$ cat src/rtl/genius_control.sv
// genius_control: round/sequence controller for the Genius memory game.
//
// Plays the stored colour sequence on the LEDs, checks the player's button presses
// against it, and adds one item per round until the player wins or loses. It drives
// the external 0-9 time counter (E_TIME enable, R_TIME reset). That counter's
// end_time pulse is the player-input timeout.
//
// Every output is a register. SEQ_ADDR and ROUND are the item and round counters
// themselves. LED, E_TIME, R_TIME, WIN and LOSE are registered from the current
// state and inputs, so they follow the state by one cycle.
//
// Ports:
//   CLKT      in   system clock, rising edge
//   R         in   synchronous active-high reset
//   START     in   begin/restart game (IDLE, WIN, LOSE only)
//   BTN       in   [3:0] one-hot debounced button pulses
//   SEQ_DATA  in   [1:0] colour code read combinationally from ROM[SEQ_ADDR]
//   end_time  in   timeout pulse from the time counter
//   SEQ_ADDR  out  [ADDR_W-1:0] current item index
//   LED       out  [3:0] one-hot colour display
//   ROUND     out  [ADDR_W-1:0] current round, 0-based
//   E_TIME    out  time counter enable
//   R_TIME    out  time counter reset
//   WIN       out  high while in WIN
//   LOSE      out  high while in LOSE
module genius_control #(
    parameter int unsigned MAX_ROUND  = 16,
    parameter int unsigned ADDR_W     = 4,
    parameter int unsigned SHOW_TICKS = 8,
    parameter int unsigned GAP_TICKS  = 4
) (
    input  logic              CLKT,
    input  logic              R,
    input  logic              START,
    input  logic [3:0]        BTN,
    input  logic [1:0]        SEQ_DATA,
    input  logic              end_time,
    output logic [ADDR_W-1:0] SEQ_ADDR,
    output logic [3:0]        LED,
    output logic [ADDR_W-1:0] ROUND,
    output logic              E_TIME,
    output logic              R_TIME,
    output logic              WIN,
    output logic              LOSE
);

    localparam int unsigned       TickW     = $clog2(SHOW_TICKS + GAP_TICKS);
    localparam logic [TickW-1:0]  ShowLast  = TickW'(SHOW_TICKS - 1);
    localparam logic [TickW-1:0]  GapLast   = TickW'(GAP_TICKS - 1);
    localparam logic [ADDR_W-1:0] LastRound = ADDR_W'(MAX_ROUND - 1);

    typedef enum logic [2:0] {
        StIdle,
        StShowOn,
        StShowOff,
        StWaitIn,
        StWin,
        StLose
    } state_e;

    state_e            state_q, state_d;
    logic [TickW-1:0]  tick_q, tick_d;
    logic [ADDR_W-1:0] addr_q, addr_d;
    logic [ADDR_W-1:0] round_q, round_d;
    logic [3:0]        led_q, led_d;
    logic              e_time_q, e_time_d;
    logic              r_time_q, r_time_d;
    logic              win_q, win_d;
    logic              lose_q, lose_d;

    logic [3:0] expected;
    logic       press_ok;
    logic       press_any;

    assign expected  = 4'b0001 << SEQ_DATA;
    assign press_ok  = (BTN == expected);
    assign press_any = |BTN;

    always_comb begin
        state_d  = state_q;
        // The tick counter is zero unless a show state is counting in place.
        // As a result it clears on every state entry.
        tick_d   = '0;
        addr_d   = addr_q;
        round_d  = round_q;
        led_d    = 4'b0000;
        e_time_d = 1'b0;
        r_time_d = 1'b1;
        win_d    = 1'b0;
        lose_d   = 1'b0;

        unique case (state_q)
            StIdle, StWin, StLose: begin
                win_d  = (state_q == StWin);
                lose_d = (state_q == StLose);
                if (START) begin
                    round_d = '0;
                    addr_d  = '0;
                    state_d = StShowOn;
                end
            end

            StShowOn: begin
                led_d = expected;
                if (tick_q == ShowLast) begin
                    state_d = StShowOff;
                end else begin
                    tick_d = tick_q + 1'b1;
                end
            end

            StShowOff: begin
                if (tick_q == GapLast) begin
                    if (addr_q == round_q) begin
                        addr_d  = '0;
                        state_d = StWaitIn;
                    end else begin
                        addr_d  = addr_q + 1'b1;
                        state_d = StShowOn;
                    end
                end else begin
                    tick_d = tick_q + 1'b1;
                end
            end

            StWaitIn: begin
                e_time_d = 1'b1;
                r_time_d = 1'b0;
                led_d    = BTN;
                // A correct press takes priority over a coincident timeout.
                if (press_ok) begin
                    r_time_d = 1'b1;
                    if (addr_q < round_q) begin
                        addr_d = addr_q + 1'b1;
                    end else if (round_q == LastRound) begin
                        state_d = StWin;
                    end else begin
                        // ROUND cannot wrap: the last round always exits to WIN above.
                        round_d = round_q + 1'b1;
                        addr_d  = '0;
                        state_d = StShowOn;
                    end
                end else if (press_any || end_time) begin
                    state_d = StLose;
                end
            end

            default: begin
                state_d = StIdle;
            end
        endcase
    end

    always_ff @(posedge CLKT) begin
        if (R) begin
            state_q  <= StIdle;
            tick_q   <= '0;
            addr_q   <= '0;
            round_q  <= '0;
            led_q    <= 4'b0000;
            e_time_q <= 1'b0;
            r_time_q <= 1'b1;
            win_q    <= 1'b0;
            lose_q   <= 1'b0;
        end else begin
            state_q  <= state_d;
            tick_q   <= tick_d;
            addr_q   <= addr_d;
            round_q  <= round_d;
            led_q    <= led_d;
            e_time_q <= e_time_d;
            r_time_q <= r_time_d;
            win_q    <= win_d;
            lose_q   <= lose_d;
        end
    end

    assign SEQ_ADDR = addr_q;
    assign ROUND    = round_q;
    assign LED      = led_q;
    assign E_TIME   = e_time_q;
    assign R_TIME   = r_time_q;
    assign WIN      = win_q;
    assign LOSE     = lose_q;

endmodule

$ cat config.mk
export PLATFORM = ihp-sg13g2
export DESIGN_NAME = genius_control
export DESIGN_NICKNAME = d
export VERILOG_FILES = /design/src/rtl/genius_control.sv
export SDC_FILE = /design/constraint.sdc
export NUM_CORES = 1
export LEC_CHECK = 0
export ABC_AREA = 1
export BUFFER_PORTS_ARGS = -buffer_cell sg13g2_buf_2
export CAP_MARGIN = 30
export CORE_MARGIN = 20
export CORE_UTILIZATION = 50
export CTS_CLUSTER_SIZE = 7
export DETAILED_ROUTE_END_ITERATION = 6
export PLACE_DENSITY = 0.76
export SLEW_MARGIN = 20
export SYNTH_ARGS = -nofsm -noshare
export SYNTH_HDL_FRONTEND = slang
export SYNTH_SLANG_ARGS = --single-unit
export TNS_END_PERCENT = 1
$ cat constraint.sdc
create_clock -name CLKT -period 2 [get_ports CLKT]
set_input_delay 0.1 -clock CLKT [delete_from_list [all_inputs] [get_ports CLKT]]
set_output_delay 0.1 -clock CLKT [all_outputs]
set_load 0.01 [all_outputs]
==> results of run 1 <==
==> power groups by stage <==
stage / Clock, mW / Sequential [mW] / Combinational, mW
after floorplan: 0 / 0.718 / 0.233
after global routing: 0.221 / 0.713 / 0.360
final: 0.197 / 0.711 / 0.311
after global placement: 0 / 0.717 / 0.309
after CTS: 0.205 / 0.711 / 0.312
after detailed placement: 0 / 0.719 / 0.310
==> worst max-delay path by stage <==
| stage | startpoint | end | slack [ns] | depth (start not counted) |
|---|---|---|---|---|
| 2_1_floorplan | SEQ_ADDR[0] | SEQ_ADDR[0] | 0.96 | 10 |
| 3_3_place_gp | SEQ_ADDR[0] | SEQ_ADDR[0] | 0.82 | 10 |
| 3_5_place_dp | SEQ_ADDR[0] | SEQ_ADDR[0] | 0.82 | 10 |
| 4_1_cts | SEQ_ADDR[0] | SEQ_ADDR[0] | 0.80 | 10 |
| 5_1_grt | SEQ_ADDR[0] | SEQ_ADDR[0] | 0.68 | 10 |
| 6_report | SEQ_ADDR[0] | SEQ_ADDR[0] | 0.80 | 10 |
==> through the flow <==
| step | worst slack, ns | utilization | area, sq um | power, mW |
|---|---|---|---|---|
| final | 0.798 | 0.632 | 3100 | 1.22 |
| after global routing | 0.682 | 0.632 | 3100 | 1.29 |
| after CTS | 0.796 | 0.632 | 3100 | 1.23 |
| after detailed placement | 0.815 | 0.616 | 3020 | 1.03 |
| after global placement | 0.819 | 0.616 | 3020 | 1.03 |
| after floorplan | 0.957 | - | 2790 | 0.951 |
==> state kept, by name, summed over array words and instances (netlist names) <==
signal and cells:
state_q 3, ROUND 4, LED 4, WIN 1, E_TIME 1, LOSE 1, R_TIME 1, tick_q 4
SEQ_ADDR 4
==> layer usage <==
metal   up-vias  track usage
Metal1      728            -
Metal2      563        0.147
Metal4        0            0
Metal5        -            0
Metal3       21       0.0785
==> cells in the final DEF (no fill, tap or decap), drive strengths merged <==
| cell | Yosys | final |
|---|---|---|
| o21ai | 6 | 6 |
| a22oi | 3 | 3 |
| nor3 | 10 | 10 |
| dfrbpq | 23 | 23 |
| inv | 24 | 25 |
| nor2b | 12 | 12 |
| nand2b | 3 | 3 |
| nand2 | 48 | 48 |
| buf | 1 | 31 |
| a21oi | 7 | 7 |
| xor2 | 5 | 5 |
| a221oi | 1 | 1 |
| nor2 | 30 | 30 |
| nand3 | 11 | 11 |
| tiehi | 1 | 23 |
| nand4 | 3 | 3 |
| nand3b | 1 | 1 |
| xnor2 | 7 | 7 |
| nor4 | 1 | 1 |
==> logic make-up after synthesis <==
kind of cell | Yosys count | share of synthesized area
simple gates | 119 | 0.386
other cells | 1 | 0.00276
buf+inv | 25 | 0.0545
xor+xnor | 12 | 0.0662
flops | 23 | 0.428
compound gates | 17 | 0.0627
==> area by class of cell <==
class,instances,share of cell area
clock inverters,1,0.00176
tie cells,23,0.0539
clock buffers,5,0.0234
flip-flops and latches,23,0.364
multi-input cells,148,0.437
inverters,24,0.0440
repair buffers,26,0.0756
==> critical path, stage by stage (launching register included) <==
cell and delay (ns):
dfrbpq_1 0.26, inv_1 0.07, nand2_1 0.06, nand2_1 0.06
nor2_1 0.08, nand3_1 0.13, nand2_1 0.05, nor2b_1 0.20
nor2_2 0.07, nor2_1 0.06, nor2_1 0.04
==> flow_metrics.tcl, run 1 <==
set metrics [dict create \
    multi_input_area_sq_mm 0.00135 \
    hold_depth 2 \
    min_period_ns 1.20 \
    rows 18 \
    finalSetupViolations 0 \
    power_density_mw_per_mm2 394 \
    rr_endpoint "SEQ_ADDR[0]" \
    die_w_microns 113 \
    synth_area_leader_cell "dfrbpq_1" \
    hold_viol_final 0 \
    dp.cells 244 \
    p_comb_frac 0.255 \
    remaining_drc_errors 0 \
    syn-instance-count 197 \
    ys_warn_count 1 \
    metal4_length_microns 100 \
    r2r_setup_slack_ns 0.80 \
    synthDistinctLibCells 24 \
    worst_slew_pin_slew_ns 0.222 \
    synth_common_cells "nand2_1 (42), nor2_1 (24), dfrbpq_1 (23), inv_1 (23), nand3_1 (11)" \
    synth-seq-cells 23 \
    grt_usage 0.0542 \
    p_leak_nw 121 \
    clkPwrFrac 0.161 \
    hold_buffers 0 \
    ff2ff_path_depth 10 \
    metal3_length_mm 1.95 \
    drtAntennaViolNets 0 \
    core_sq_mm 0.00490 \
    fillerInstances 290 \
    cts_setup_buffers 0 \
    ios 26 \
    post_drt_wl_per_cell_microns 18.4 \
    holdWs_ns 0.0723 \
    antenna_found_initial 0 \
    synth_flop_cell "dfrbpq_1" \
    synth_area_sq_mm 0.00263 \
    place.gp.congestion 0.453 \
    tns_ns 0 \
    synth_area_leaders "dfrbpq_1 (43%), nand2_1 (12%), nor2_1 (6.6%)" \
    cts_root_buffer "buf_4" \
    overflow 0 \
    wl_metal2_mm 2.54 \
    htree_levels 2 \
    synth_most_common_cell "nand2_1" \
    min_from "R" \
    clock_path_buffers 2 \
    diodes 0 \
    cp-end-kind "flip-flop" \
    power_frac_seq 0.583 \
    sw_frac_of_total 0.269 \
    timing.fmax_ghz 0.832 \
    avgSynthCellArea_sq_um 13.4 \
    cts_tree "done" \
    drv_cap 0 \
    yosysSeqAreaShare 0.428 \
    cts_resized 0 \
    dieArea_sq_mm 0.0127 \
    fin_worst_skew_ns 0.00596 \
    p_int_uw 891 \
    insertion_delay_ns 0.19 \
    tap_cells 0 \
    layout.nets 261 \
    power.switching_uw 327 \
    crit_type "flip-flop to flip-flop" \
    dp_hpwl_mm 3.70 \
    initial_core_util 0.537 \
    drv_slew 0 \
    drt_iter0_drc 70 \
    drt_first_pass_iters 4 \
    drv_fanout 0 \
    highest_layer "Metal4" \
    drive_gt1_frac 0.188 \
    dieHeight_microns 113 \
    io_buffers 25 \
    instances_no_fill 250 \
    crit_required_ns 2.08 \
    hold_class "primary input to flip-flop" \
    timing.rr.start "SEQ_ADDR[0]" \
    numCtsBuffers 5 \
    clkSinkCount 23 \
    ir_worst_vdd_mv 5.47 \
    routed_via_density 5.25 \
    syn_to_final_growth_pct 17.7 \
    run_status "completed" \
    path_clk_slew_ns 0.05 \
    grt_max_degree 9 \
    wl_mm 4.60 \
    slew_headroom 0.912 \
    min_to "SEQ_ADDR[3]" \
    cp.arrival_ns 1.28 \
    regArea_sq_mm 0.00113 \
    rsz0062_at_grt "false" \
    grt_pass1_wl_mm 7.62 \
    netlist.area_leader.share 0.428 \
    grt_pass1_vias 1338 \
    min_period_over_period 0.601 \
    worstPathMaxFanout 7 \
    setup.worst_path.start_class "flip-flop" \
    vias 1312 \
]
Power figures use the tool's default switching activity.
==> run 2, diff against run 1 <==
==> constraint.sdc (replaced) <==
create_clock -name CLKT -period 1.2 [get_ports CLKT]
set_input_delay 0.06 -clock CLKT [delete_from_list [all_inputs] [get_ports CLKT]]
set_output_delay 0.06 -clock CLKT [all_outputs]
set_load 0.01 [all_outputs]
==> run 2 against run 1 <==
Combinational power grew 86%. Flip-flop and latch count is the same. Sequential share of layout area shrank 1.8 points. Fmax grew 5.8%. Die area is the same. Sequential power grew 66%. Core utilization grew 3.8 points. Count of clock-buffer cells in the layout is the same. Final cell count grew 8.0%. Register-to-register slack lost 0.73 ns. Clock power grew 61%. Critical path depth is the same.
==> flow_metrics.tcl, run 2 (synthesis gave the netlist of run 1 again) <==
set metrics [dict create \
    crit_type "flip-flop to flip-flop" \
    p_comb_frac 0.279 \
    place.gp.congestion 0.453 \
    dp_hpwl_mm 3.82 \
    p_leak_nw 114 \
    antenna_found_initial 0 \
    core_sq_mm 0.00490 \
    drt_iter0_drc 38 \
    power_frac_seq 0.568 \
    grt_pass1_vias 1358 \
    place_ws_ns 0.0302 \
    timing.fmax_ghz 0.880 \
    initial_core_util 0.537 \
    drv_cap 0 \
    wl_mm 4.69 \
    crit_required_ns 1.27 \
    die_w_microns 113 \
    final_common_cell "nand2_1" \
    drv_slew 0 \
    cp-end-kind "flip-flop" \
    setup.worst_path.start_class "flip-flop" \
    routed_via_density 4.95 \
    cts_tree "done" \
    numCtsBuffers 5 \
    drive_gt1_frac 0.219 \
    io_buffers 25 \
    cts_root_buffer "buf_4" \
    ios 26 \
    vias 1336 \
    power.switching_uw 555 \
    dieHeight_microns 113 \
    syn_to_final_growth_pct 24.8 \
    rows 18 \
    run_status "completed" \
    grt_usage 0.0549 \
    hold_class "primary input to flip-flop" \
    fin_ws_ns 0.0641 \
    min_period_over_period 0.947 \
    layout.nets 281 \
    overflow 0 \
    power_density_mw_per_mm2 632 \
    min_period_ns 1.14 \
    fin_worst_skew_ns 0.00767 \
    path_clk_slew_ns 0.04 \
    sw_frac_of_total 0.267 \
    slew_headroom 0.919 \
    insertion_delay_ns 0.19 \
    ir_worst_vdd_mv 7.97 \
    drt_first_pass_iters 4 \
    tap_cells 0 \
    worstPathMaxFanout 7 \
    holdWs_ns 0.0433 \
    clock_path_buffers 2 \
    finalSetupViolations 0 \
    final_cell_mix "nand2_1 (40), buf_2 (25), inv_1 (24), tiehi (23), nor2_1 (23)" \
    clkSinkCount 23 \
    post_drt_wl_per_cell_microns 17.4 \
    clkPwrFrac 0.153 \
    hold_viol_final 0 \
    grt_pass1_wl_mm 7.60 \
    diodes 0 \
    drv_fanout 0 \
    cp.arrival_ns 1.20 \
    remaining_drc_errors 0 \
    dieArea_sq_mm 0.0127 \
    grt_max_degree 9 \
    rsz0062_at_grt "true" \
    drtAntennaViolNets 0 \
    p_int_mw 1.52 \
    htree_levels 2 \
    worst_slew_pin_slew_ns 0.203 \
]
[run 2: layer usage]
| metal | vias up | wire, microns | track usage |
|---|---|---|---|
| Metal5 | - | 0 | 0 |
| Metal4 | 0 | 56 | 0 |
| Metal2 | 552 | 2590 | 0.143 |
| Metal3 | 18 | 2040 | 0.0845 |
| Metal1 | 766 | - | - |
[run 2: cell type report]
class,count,area (sq um)
Fill cell,260,1620
Inverter,24,136
Clock inverter,1,5.44
Timing Repair Buffer,46,379
Multi-Input combinational cell,148,1390
Tie cell,23,167
Sequential cell,23,1140
Clock buffer,5,72.6
[run 2: stage by stage]
| step | total power, mW | area (sq um) | cells | utilization | setup TNS [ns] |
|---|---|---|---|---|---|
| after floorplan | 1.58 | 2790 | 219 | - | 0 |
| final | 2.08 | 3280 | 270 | 0.670 | 0 |
| after detailed placement | 1.73 | 3100 | 256 | 0.634 | 0 |
| after global placement | 1.73 | 3100 | 256 | 0.634 | 0 |
| after CTS | 2.05 | 3180 | 262 | 0.650 | 0 |
| after global routing | 2.20 | 3280 | 270 | 0.670 | -0.0744 |
[run 2: power groups by stage]
stage	sequential [mW]	clock (mW)	combinational [mW]
2_1_floorplan	1.20	0	0.388
3_3_place_gp	1.19	0	0.541
3_5_place_dp	1.19	0	0.542
4_1_cts	1.18	0.332	0.544
5_1_grt	1.18	0.359	0.664
6_report	1.18	0.318	0.578
[run 2: path summary, 6_finish.rpt]
path / from / endpoint / slack (ns) / cells after the start
setup / recovery: state_q[0] / SEQ_ADDR[0] / 0.06 / 10
hold / removal: R / SEQ_ADDR[1] / 0.04 / 2
setup reg to reg: state_q[0] / SEQ_ADDR[0] / 0.06 / 10
hold reg to reg: tick_q[0] / tick_q[0] / 0.27 / 1
[run 2: what timing repair did]
| item | 4_1_cts | 5_1_grt |
|---|---|---|
| hold buffers | 0 | 0 |
| hold endpoints to repair | 0 | 0 |
| resized for setup | 0 | 12 |
| setup endpoints to repair | 0 | 10 |
| setup buffers | 0 | 8 |
[run 2: worst max-delay path: stages, from the launching register on]
cell and delay (ns):
dfrbpq_2 0.20, inv_4 0.03, nor2_2 0.09, nand2_2 0.15
nand2_2 0.06, nor2b_2 0.11, nor2b_2 0.12, nand2_2 0.09
nor2_2 0.07, nor2_2 0.03, nor2_1 0.05
==> run 3, diff against run 2 <==
==> constraint.sdc (replaced) <==
create_clock -name CLKT -period 1.2 [get_ports CLKT]
set_input_delay 0.24 -clock CLKT [delete_from_list [all_inputs] [get_ports CLKT]]
set_output_delay 0.24 -clock CLKT [all_outputs]
set_load 0.01 [all_outputs]
==> run 3 against run 2 <==
Global-route usage grew 0.14 points. Sequential share of layout area fell by 1.0 points. Non-clock buffer count rose by 15. Register-to-register slack worse by 0.04 ns. Clock skew barely moved. Critical path type unchanged. Highest routed layer unchanged.
==> flow_metrics.tcl, run 3 (synthesis gave the netlist of run 1 again) <==
set metrics [dict create \
    final_common_cell "nand2_1" \
    min_period_over_period 0.983 \
    drv_cap 0 \
    min_period_ns 1.18 \
    insertion_delay_ns 0.19 \
    place.gp.congestion 0.453 \
    instances_no_fill 285 \
    worstPathMaxFanout 5 \
    grt_pass1_vias 1422 \
    grt_usage 0.0563 \
    tap_cells 0 \
    setup.worst_path.start_class "flip-flop" \
    timing.fmax_ghz 0.848 \
    cp.arrival_ns 1.24 \
    core_sq_mm 0.00490 \
    drive_gt1_frac 0.204 \
    drtAntennaViolNets 0 \
    worst_slew_pin_slew_ns 0.200 \
    path_clk_slew_ns 0.05 \
    post_drt_wl_per_cell_microns 18.0 \
    syn_to_final_growth_pct 28.8 \
    hold_class "primary input to flip-flop" \
    dp_hpwl_mm 3.79 \
    cts_tree "done" \
    die_w_microns 113 \
    cts_root_buffer "buf_4" \
    clkSinkCount 23 \
    drv_slew 0 \
    clock_path_buffers 2 \
    dieArea_sq_mm 0.0127 \
    rsz0062_at_grt "true" \
    finalSetupViolations 0 \
    grt_pass1_wl_mm 7.94 \
    drv_fanout 0 \
    fillerInstances 250 \
    remaining_drc_errors 0 \
    drt_iter0_drc 88 \
    htree_levels 2 \
    routed_via_density 5.05 \
    dieHeight_microns 113 \
    fin_worst_skew_ns 0.00770 \
    vias 1439 \
    ir_worst_vdd_mv 12.6 \
    slowest_delay_ns 0.24 \
    drt_first_pass_iters 4 \
    crit_type "flip-flop to flip-flop" \
    ios 26 \
    antenna_found_initial 0 \
    p_leak_nw 110 \
    cp-end-kind "flip-flop" \
    crit_chain "inv_1 -> nor3_2 -> nand2_1 -> nand2_2 -> nor2b_2 -> nor2b_2 -> nand2_2 -> nand2_1 -> a21oi_1" \
    slew_headroom 0.920 \
    tns_ns 0 \
    crit_required_ns 1.26 \
    diodes 0 \
    hold_buffers 0 \
    grt_max_degree 9 \
    utilization 0.692 \
    overflow 0 \
    path_buf_inv 1 \
    dpl_cell_area_sq_mm 0.00316 \
    final_cell_mix "nand2_1 (41), buf_1 (35), buf_2 (26), inv_1 (24), nor2_1 (24)" \
    initial_core_util 0.537 \
    hold_viol_final 0 \
    numCtsBuffers 5 \
    run_status "completed" \
    layout.nets 296 \
    dp.cells 263 \
    rows 18 \
    fin_area_sq_mm 0.00339 \
    holdWs_ns 0.229 \
    critical-path-top-delay-family "simple AND/OR/NAND/NOR gates" \
    wl_mm 5.14 \
    io_buffers 25 \
    crit_slowest_cell "dfrbpq_1" \
    power_density_mw_per_mm2 623 \
]
-- run 3: stage by stage --
stage          power (mW)  setup WS (ns)
2_1_floorplan        1.58          0.157
3_3_place_gp         1.74       -0.00224
3_5_place_dp         1.75        -0.0390
4_1_cts              2.08        0.00496
5_1_grt              2.24        -0.0517
6_report             2.11         0.0206
-- run 3: worst reg2reg max path: cells and delay by family, from the launching register on --
| kind | cells | stage delay (ns) |
|---|---|---|
| flops | 1 | 0.24 |
| simple gates | 7 | 0.61 |
| buf+inv | 1 | 0.12 |
| compound gates | 1 | 0.08 |
-- run 3: layout make-up --
class | instances | area (sq um) | share of cell area
Clock buffer | 5 | 72.6 | 0.0214
Sequential cell | 23 | 1140 | 0.336
Multi-Input combinational cell | 148 | 1380 | 0.407
Clock inverter | 1 | 5.44 | 0.00161
Inverter | 24 | 136 | 0.0401
Tie cell | 23 | 167 | 0.0493
Timing Repair Buffer | 61 | 490 | 0.145
-- run 3: path summary, 6_finish.rpt --
check	from	endpoint	slack, ns	cells past startpoint
setup / recovery	state_q[1]	SEQ_ADDR[3]	0.02	9
hold / removal	R	SEQ_ADDR[1]	0.23	2
setup reg to reg	state_q[1]	SEQ_ADDR[3]	0.02	9
hold reg to reg	tick_q[0]	tick_q[0]	0.27	1
-- run 3: what timing repair did --
action                     in CTS  in global routing
setup buffers                   2                 14
gates resized for setup         0                 10
setup endpoints to repair       1                 11
pin swaps                       2                  5
-- run 3: routing by layer --
metal,global-route usage,up-vias,routed length [microns]
Metal4,0,0,189
Metal3,0.0848,34,2120
Metal1,-,795,-
Metal2,0.149,610,2830
Metal5,0,-,0
-- run 3: report_power, final --
part,switching (mW),internal [mW]
Sequential,0.0376,1.15
Combinational,0.380,0.229
Clock,0.162,0.156
Total,0.580,1.53
